### src/rtl/fetch_stage_ctrl_pkg.sv
// Shared constants, state encoding and helpers for the fetch stage controller.
package fetch_stage_ctrl_pkg;

    localparam int          PC_WIDTH_DEF     = 32;
    localparam logic [31:0] RESET_PC_DEF     = 32'h0000_0000;
    localparam logic [5:0]  HALT_OPCODE_DEF  = 6'b010101;
    localparam int          DRAIN_CYCLES_DEF = 4;

    // Bubble instruction placed in IF/ID on flush or drain.
    localparam logic [31:0] NOP_INSTR = 32'h0000_0000;

    typedef logic [1:0] state_t;
    localparam state_t RUN    = 2'd0;
    localparam state_t DRAIN  = 2'd1;
    localparam state_t HALTED = 2'd2;

    // True when the primary opcode field matches the halt opcode.
    function automatic logic is_halt_instr(input logic [31:0] instr,
                                           input logic [5:0]  halt_op);
        return instr[31:26] == halt_op;
    endfunction

endpackage

### src/rtl/if_id_reg.sv
// IF/ID pipeline register: flush beats write-enable, async active-low reset.
module if_id_reg
    import fetch_stage_ctrl_pkg::*;
#(
    parameter int PC_WIDTH = PC_WIDTH_DEF
) (
    input  logic                clk,
    input  logic                rst_n,
    input  logic                load_en,
    input  logic                flush,
    input  logic [31:0]         instr_in,
    input  logic [PC_WIDTH-1:0] pc4_in,
    output logic [31:0]         instr_o,
    output logic [PC_WIDTH-1:0] pc4_o,
    output logic                valid_o
);

    logic [31:0]         instr_q, instr_d;
    logic [PC_WIDTH-1:0] pc4_q, pc4_d;
    logic                valid_q, valid_d;

    // Next contents: bubble on flush, new instruction on load, else hold.
    always_comb begin
        instr_d = instr_q;
        pc4_d   = pc4_q;
        valid_d = valid_q;
        if (flush) begin
            instr_d = NOP_INSTR;
            pc4_d   = '0;
            valid_d = 1'b0;
        end else if (load_en) begin
            instr_d = instr_in;
            pc4_d   = pc4_in;
            valid_d = 1'b1;
        end
    end

    // Register storage, cleared to a bubble on reset.
    always_ff @(posedge clk or negedge rst_n) begin
        if (!rst_n) begin
            instr_q <= NOP_INSTR;
            pc4_q   <= '0;
            valid_q <= 1'b0;
        end else begin
            instr_q <= instr_d;
            pc4_q   <= pc4_d;
            valid_q <= valid_d;
        end
    end

    assign instr_o = instr_q;
    assign pc4_o   = pc4_q;
    assign valid_o = valid_q;

endmodule

### src/rtl/fetch_stage_ctrl.sv
// Fetch front end: PC register, IF/ID register, halt drain FSM and debug step gating.
// Nothing moves unless the advance enable is high (run mode, or a step pulse in step mode).
module fetch_stage_ctrl
    import fetch_stage_ctrl_pkg::*;
#(
    parameter int                  PC_WIDTH     = PC_WIDTH_DEF,
    parameter logic [PC_WIDTH-1:0] RESET_PC     = PC_WIDTH'(RESET_PC_DEF),
    parameter logic [5:0]          HALT_OPCODE  = HALT_OPCODE_DEF,
    parameter int                  DRAIN_CYCLES = DRAIN_CYCLES_DEF
) (
    input  logic                I_CLK,
    input  logic                I_RESET_N,
    input  logic                I_PC_WRITE,
    input  logic                I_IFID_WRITE,
    input  logic                I_REDIRECT,
    input  logic [PC_WIDTH-1:0] I_REDIRECT_PC,
    input  logic [31:0]         I_INSTR,
    input  logic                I_DBG_MODE,
    input  logic                I_DBG_STEP,
    output logic [PC_WIDTH-1:0] O_PC,
    output logic [31:0]         O_IFID_INSTR,
    output logic [PC_WIDTH-1:0] O_IFID_PC4,
    output logic                O_IFID_VALID,
    output logic                O_HALTED,
    output logic [31:0]         O_FETCH_COUNT
);

    localparam int                  CNT_W      = $clog2(DRAIN_CYCLES + 1);
    localparam logic [CNT_W-1:0]    DRAIN_LAST = CNT_W'(DRAIN_CYCLES);
    localparam logic [PC_WIDTH-1:0] PC_STEP    = PC_WIDTH'(4);

    state_t              state_q, state_d;
    logic [PC_WIDTH-1:0] pc_q, pc_d;
    logic [CNT_W-1:0]    drain_cnt_q, drain_cnt_d;
    logic [31:0]         fetch_count_q, fetch_count_d;
    logic                halted_q, halted_d;

    logic                adv;
    logic                instr_is_halt;
    logic [PC_WIDTH-1:0] pc_plus4;
    logic [CNT_W-1:0]    drain_cnt_inc;
    logic                ifid_load;
    logic                ifid_flush;

    assign adv           = !I_DBG_MODE || I_DBG_STEP;
    assign instr_is_halt = is_halt_instr(I_INSTR, HALT_OPCODE);
    assign pc_plus4      = pc_q + PC_STEP;
    assign drain_cnt_inc = drain_cnt_q + CNT_W'(1);

    // State register plus all front-end flops.
    always_ff @(posedge I_CLK or negedge I_RESET_N) begin
        if (!I_RESET_N) begin
            state_q       <= RUN;
            pc_q          <= RESET_PC;
            drain_cnt_q   <= '0;
            fetch_count_q <= '0;
            halted_q      <= 1'b0;
        end else begin
            state_q       <= state_d;
            pc_q          <= pc_d;
            drain_cnt_q   <= drain_cnt_d;
            fetch_count_q <= fetch_count_d;
            halted_q      <= halted_d;
        end
    end

    // Next-state: HALT fetch starts the drain, a redirect cancels it, full drain halts.
    always_comb begin
        state_d = state_q;
        if (adv) begin
            case (state_q)
                RUN: begin
                    if (!I_REDIRECT && I_IFID_WRITE && instr_is_halt) begin
                        state_d = DRAIN;
                    end
                end
                DRAIN: begin
                    if (I_REDIRECT) begin
                        state_d = RUN;
                    end else if (I_IFID_WRITE && (drain_cnt_inc == DRAIN_LAST)) begin
                        state_d = HALTED;
                    end
                end
                HALTED:  state_d = HALTED;
                default: state_d = RUN;
            endcase
        end
    end

    // Datapath controls: redirect beats stall beats normal advance.
    always_comb begin
        pc_d          = pc_q;
        drain_cnt_d   = drain_cnt_q;
        fetch_count_d = fetch_count_q;
        halted_d      = halted_q;
        ifid_load     = 1'b0;
        ifid_flush    = 1'b0;
        if (adv) begin
            case (state_q)
                RUN: begin
                    if (I_REDIRECT) begin
                        pc_d       = I_REDIRECT_PC;
                        ifid_flush = 1'b1;
                    end else begin
                        ifid_load = I_IFID_WRITE;
                        if (I_IFID_WRITE && instr_is_halt) begin
                            // HALT goes into IF/ID but the PC stays on it.
                            drain_cnt_d = '0;
                        end else begin
                            if (I_PC_WRITE) begin
                                pc_d = pc_plus4;
                            end
                            if (I_IFID_WRITE) begin
                                fetch_count_d = fetch_count_q + 32'd1;
                            end
                        end
                    end
                end
                DRAIN: begin
                    if (I_REDIRECT) begin
                        pc_d        = I_REDIRECT_PC;
                        ifid_flush  = 1'b1;
                        drain_cnt_d = '0;
                    end else if (I_IFID_WRITE) begin
                        ifid_flush  = 1'b1;
                        drain_cnt_d = drain_cnt_inc;
                    end
                end
                HALTED: begin
                    // Registered flag rises one cycle after entering HALTED.
                    halted_d = 1'b1;
                end
                default: begin
                    pc_d = pc_q;
                end
            endcase
        end
    end

    if_id_reg #(
        .PC_WIDTH (PC_WIDTH)
    ) u_if_id_reg (
        .clk      (I_CLK),
        .rst_n    (I_RESET_N),
        .load_en  (ifid_load),
        .flush    (ifid_flush),
        .instr_in (I_INSTR),
        .pc4_in   (pc_plus4),
        .instr_o  (O_IFID_INSTR),
        .pc4_o    (O_IFID_PC4),
        .valid_o  (O_IFID_VALID)
    );

    assign O_PC          = pc_q;
    assign O_HALTED      = halted_q;
    assign O_FETCH_COUNT = fetch_count_q;

endmodule

### config.mk
export PLATFORM = asap7
export DESIGN_NAME = fetch_stage_ctrl
export DESIGN_NICKNAME = d
export VERILOG_FILES = /design/src/rtl/fetch_stage_ctrl_pkg.sv /design/src/rtl/if_id_reg.sv /design/src/rtl/fetch_stage_ctrl.sv
export SDC_FILE = /design/constraint.sdc
export NUM_CORES = 1
export LEC_CHECK = 0
export ABC_AREA = 1
export BUFFER_PORTS_ARGS = -buffer_cell BUFx2_ASAP7_75t_R
export CAP_MARGIN = 20
export CORE_MARGIN = 0.75
export CORE_UTILIZATION = 55
export CORNER = BC
export DETAILED_ROUTE_END_ITERATION = 8
export GPL_ROUTABILITY_DRIVEN = 1
export HOLD_SLACK_MARGIN = 12.0
export PLACE_DENSITY = 0.78
export SLEW_MARGIN = 20
export SYNTH_ARGS = -nofsm -noshare
export SYNTH_HDL_FRONTEND = slang
export SYNTH_SLANG_ARGS = --single-unit
### constraint.sdc
# times in ps, capacitances in fF
create_clock -name I_CLK -period 230 [get_ports I_CLK]
set_input_delay 23 -clock I_CLK [delete_from_list [all_inputs] [get_ports I_CLK]]
set_output_delay 23 -clock I_CLK [all_outputs]
set_load 1 [all_outputs]
==> results.tsv <==
stage	metric	value	unit
worst_hold_path	HP Class	in2async	
grt	Remaining Overflow, GRT	0	
synth	post-synthesis xor/xnor area fraction	0.0548	
route	vias after detailed routing	10300	
sta	Slew Limit Headroom	0.607	
placement	Final Wtd Congestion	0.570	
layout	Area growth syn-to-layout	38.4	%
synth	synth unique cells	32	
synth	syn avg cell area	0.135	um2
synth	main combinational cell family by area after synthesis	simple AND/OR/NAND/NOR gates	
power_and_ir_drop	Clock Power Share	0.217	
grt	first-pass GRT wire length	4890	um
synth	FF+latch count, synth	135	
synth	simple-gate share of the synthesized area	0.281	
die	io pins	201	
layout	Finished Layout Cells	1620	
synth	proportion of netlist area held by the largest area contributor	0.416	
die	core area	221	um2
sta	slew at the pin with the worst max-slew slack	126	ps
clock_tree	CTS tree	done	
power_and_ir_drop	Sw Pwr	1.86	mW
worst_setup_path	CP max stage delay	43	ps
layout	most frequent cells in the layout	BUFx2, INVx1, NAND2x1, DFFASRHQNx1, TIEHIx1	
power_and_ir_drop	Final Total Pwr	4.35	mW
placement	number of port buffers	200	
layout	leading cell type in the layout, fill and taps excluded	BUFx2	
synth	mapped cell area	123	um2
power_and_ir_drop	Pint	2.49	mW
die	initial core utilization	0.555	
power_and_ir_drop	Static Leak	86.2	nW
clock_tree	Sink Count	135	
route	DRT M2 WL	981	um
placement	cell count after placement	1352	
sta	Final setup viols	0	
worst_setup_path	CP Capture Type	flop	
route	final wirelength	3130	um
route	Routed WL per cell	1.93	um
layout	layout net count	1568	
clock_tree	CTS buffer count	17	
layout	n_diodes	0	
synth	dominant cell type by area after synthesis	DFFASRHQNx1	
power_and_ir_drop	sequential share of power	0.301	
layout	Fillers	1060	
route	Via density	6.35	
route	Routed M3 length	1690	um
synth	Synth warnings	1	
sta	final hold violation count	0	
clock_tree	clock-pin transition on the worst setup and hold timing paths	14	ps
synth	main area contributors after synthesis	DFFASRHQNx1, NAND2x1, NOR2x1, INVx1, XOR2x2	
grt	Total Routing Usage GR	0.144	
synth	Seq/Total Area, Yosys	0.416	
layout	layout cell share with drive strength beyond 1	0.411	
synth	Primary FF master, synth	DFFASRHQNx1	
power_and_ir_drop	Power Dens Cells	25500	mW/mm2
worst_setup_path	Max Fanout on Critical Path	46	
power_and_ir_drop	Sw Share	0.427	
worst_setup_path	WP data arrival	276	ps
sta	Pins Over Slew Limit	0	
worst_setup_path	WP buf/inv	4	
clock_tree	worst skew pair latency	63	ps
worst_setup_path	CP Cell Sequence	BUFx3 > INVx1 > NOR2x1 > NAND2x1 > OA21x2 > NAND2x2 > INVx5 > AO22x1 > BUFx2	
worst_setup_path	slowest CP cell	DFFASRHQNx1	
run	max-cap check violation count	0	
route	highest routed metal layer	M5	
status	outcome	complete, no violations	
sta	fmax	4380	MHz
die	Die Ht	16.4	um
clock_tree	CTS Root Cell	BUFx4	
layout	final cell area excluding filler cells	170	um2
power_and_ir_drop	Comb pwr share	0.482	
die	Row Count	55	
route	drt first pass iters	4	
grt	largest net degree at the start of global routing	47	
synth	Syn Inst Count	910	
die	chip width	16.4	um
placement	Setup WS pre-CTS	7.88	ps
route	routed wl M4	334	um
die	Die Area	271	um2
worst_setup_path	CP Launch Type	flop	
sta	period utilization	0.993	
synth	Post-synth ARST share	1.00	
sta	min Tclk post-route	228	ps
placement	Area after DPL	146	um2
sta	clk_skew	4.66	ps
worst_setup_path	Critical Path RT	278	ps
worst_setup_path	CP Class	reg2reg	
grt	number of global-route vias before repair	9753	
clock_tree	number of H-tree levels	4	
route	1st-iter DRT viols	189	
synth	adder and majority gate portion of the synthesized area	0	
synth	post-synthesis compound-gate area fraction	0.163	
route	DRC Markers	0	
power_and_ir_drop	worst vdd ir	8530	uV
clock_tree	CTS max path bufs	2	
route	antenna-violating nets left	0	
sta	Setup WS post-layout	1.70	ps
placement	dpl hpwl	2010	um
worst_setup_path	kind of cell adding the most delay to the critical path	buffers and inverters	
[power groups by stage]
stage | Combinational [mW] | Sequential [mW] | Clock, mW
CTS | 2.07 | 1.30 | 0.941
global route | 2.19 | 1.32 | 0.971
floorplan | 1.47 | 1.30 | 0
finish | 2.10 | 1.31 | 0.942
global placement | 1.92 | 1.32 | 0
detailed placement | 1.93 | 1.32 | 0
[state kept, by name, indices dropped and copies added, names as in the netlist]
signal,flops
u_if_id_reg.pc4_o,32
O_HALTED,1
O_PC,32
drain_cnt_q,3
O_FETCH_COUNT,32
state_q,2
u_if_id_reg.valid_o,1
u_if_id_reg.instr_o,32
[layout make-up]
type / count / area [um2] / area share
Tie cell: 135 / 5.90 / 0.0347
Inverter: 164 / 7.38 / 0.0434
Clock inverter: 14 / 2.77 / 0.0163
Timing Repair Buffer: 465 / 34.8 / 0.204
Sequential cell: 135 / 51.2 / 0.301
Multi-Input combinational cell: 579 / 61.3 / 0.360
Tap cell: 110 / 3.21 / 0.0189
Clock buffer: 18 / 3.60 / 0.0212
[per-layer routing]
metal  GRT usage  vias to the layer above
M1             -                     3850
M2         0.305                     5543
M3         0.324                      742
M4        0.0315                      149
M5        0.0374                        0
M6             0                        0
M7             0                        -
[stage by stage]
| step | hold WS (ps) | setup TNS, ps | utilization |
|---|---|---|---|
| 2_1_floorplan | 6.10 | 0 | - |
| 3_3_place_gp | 33.3 | 0 | 0.662 |
| 3_5_place_dp | 33.9 | 0 | 0.662 |
| 4_1_cts | 12.2 | 0 | 0.767 |
| 5_1_grt | 12.1 | -0.812 | 0.769 |
| 6_report | 12.8 | 0 | 0.769 |
[cell usage after synthesis (2+ instances only)]
cell type	instances
INVx1	159
BUFx6f	8
OR2x2	16
NOR2x1	124
BUFx4f	2
OA21x2	13
AO31x2	2
AO21x1	27
NAND2x2	7
AO22x1	43
DFFASRHQNx1	135
AND4x1	2
NAND2x1	150
BUFx2	15
XOR2x2	42
NAND3x1	11
BUFx3	6
NOR2x2	3
AOI21x1	19
OAI21x1	50
AND2x2	32
AND3x1	11
OAI22x1	14
NOR3x1	10
INVx3	2
[worst min-delay path, stage by stage]
cell and delay (ps):
BUFx2 10, BUFx2 11, BUFx2 12, BUFx3 17
BUFx6f 24
[path summary, 6_finish.rpt]
path	end	slack (ps)	depth (start not counted)	from
max	u_if_id_reg.instr_o[2]	2	9	state_q[1]
min	u_if_id_reg.instr_o[12]	13	5	I_RESET_N
max reg2reg	u_if_id_reg.instr_o[2]	2	9	state_q[1]
min reg2reg	u_if_id_reg.pc4_o[13]	38	1	u_if_id_reg.pc4_o[13]
max in group asynchronous	u_if_id_reg.pc4_o[13]	163	5	I_RESET_N
min in group I_CLK	O_PC[18]	14	6	I_PC_WRITE
[cell families (layout without fill, tap and decap cells)]
kind of cell / after synthesis / count (layout)
simple gates: 368 / 368
xor+xnor: 42 / 42
other cells: 1 / 135
buf+inv: 195 / 661
flops: 135 / 135
compound gates: 169 / 169
[timing repair]
item                                   CTS  global route
endpoints found under the hold margin  126             0
hold buffers                           232             0
setup buffers                            0             4
setup endpoints to repair                0            14
gates resized for setup                  0             4
(Power assumes the default switching activity.)
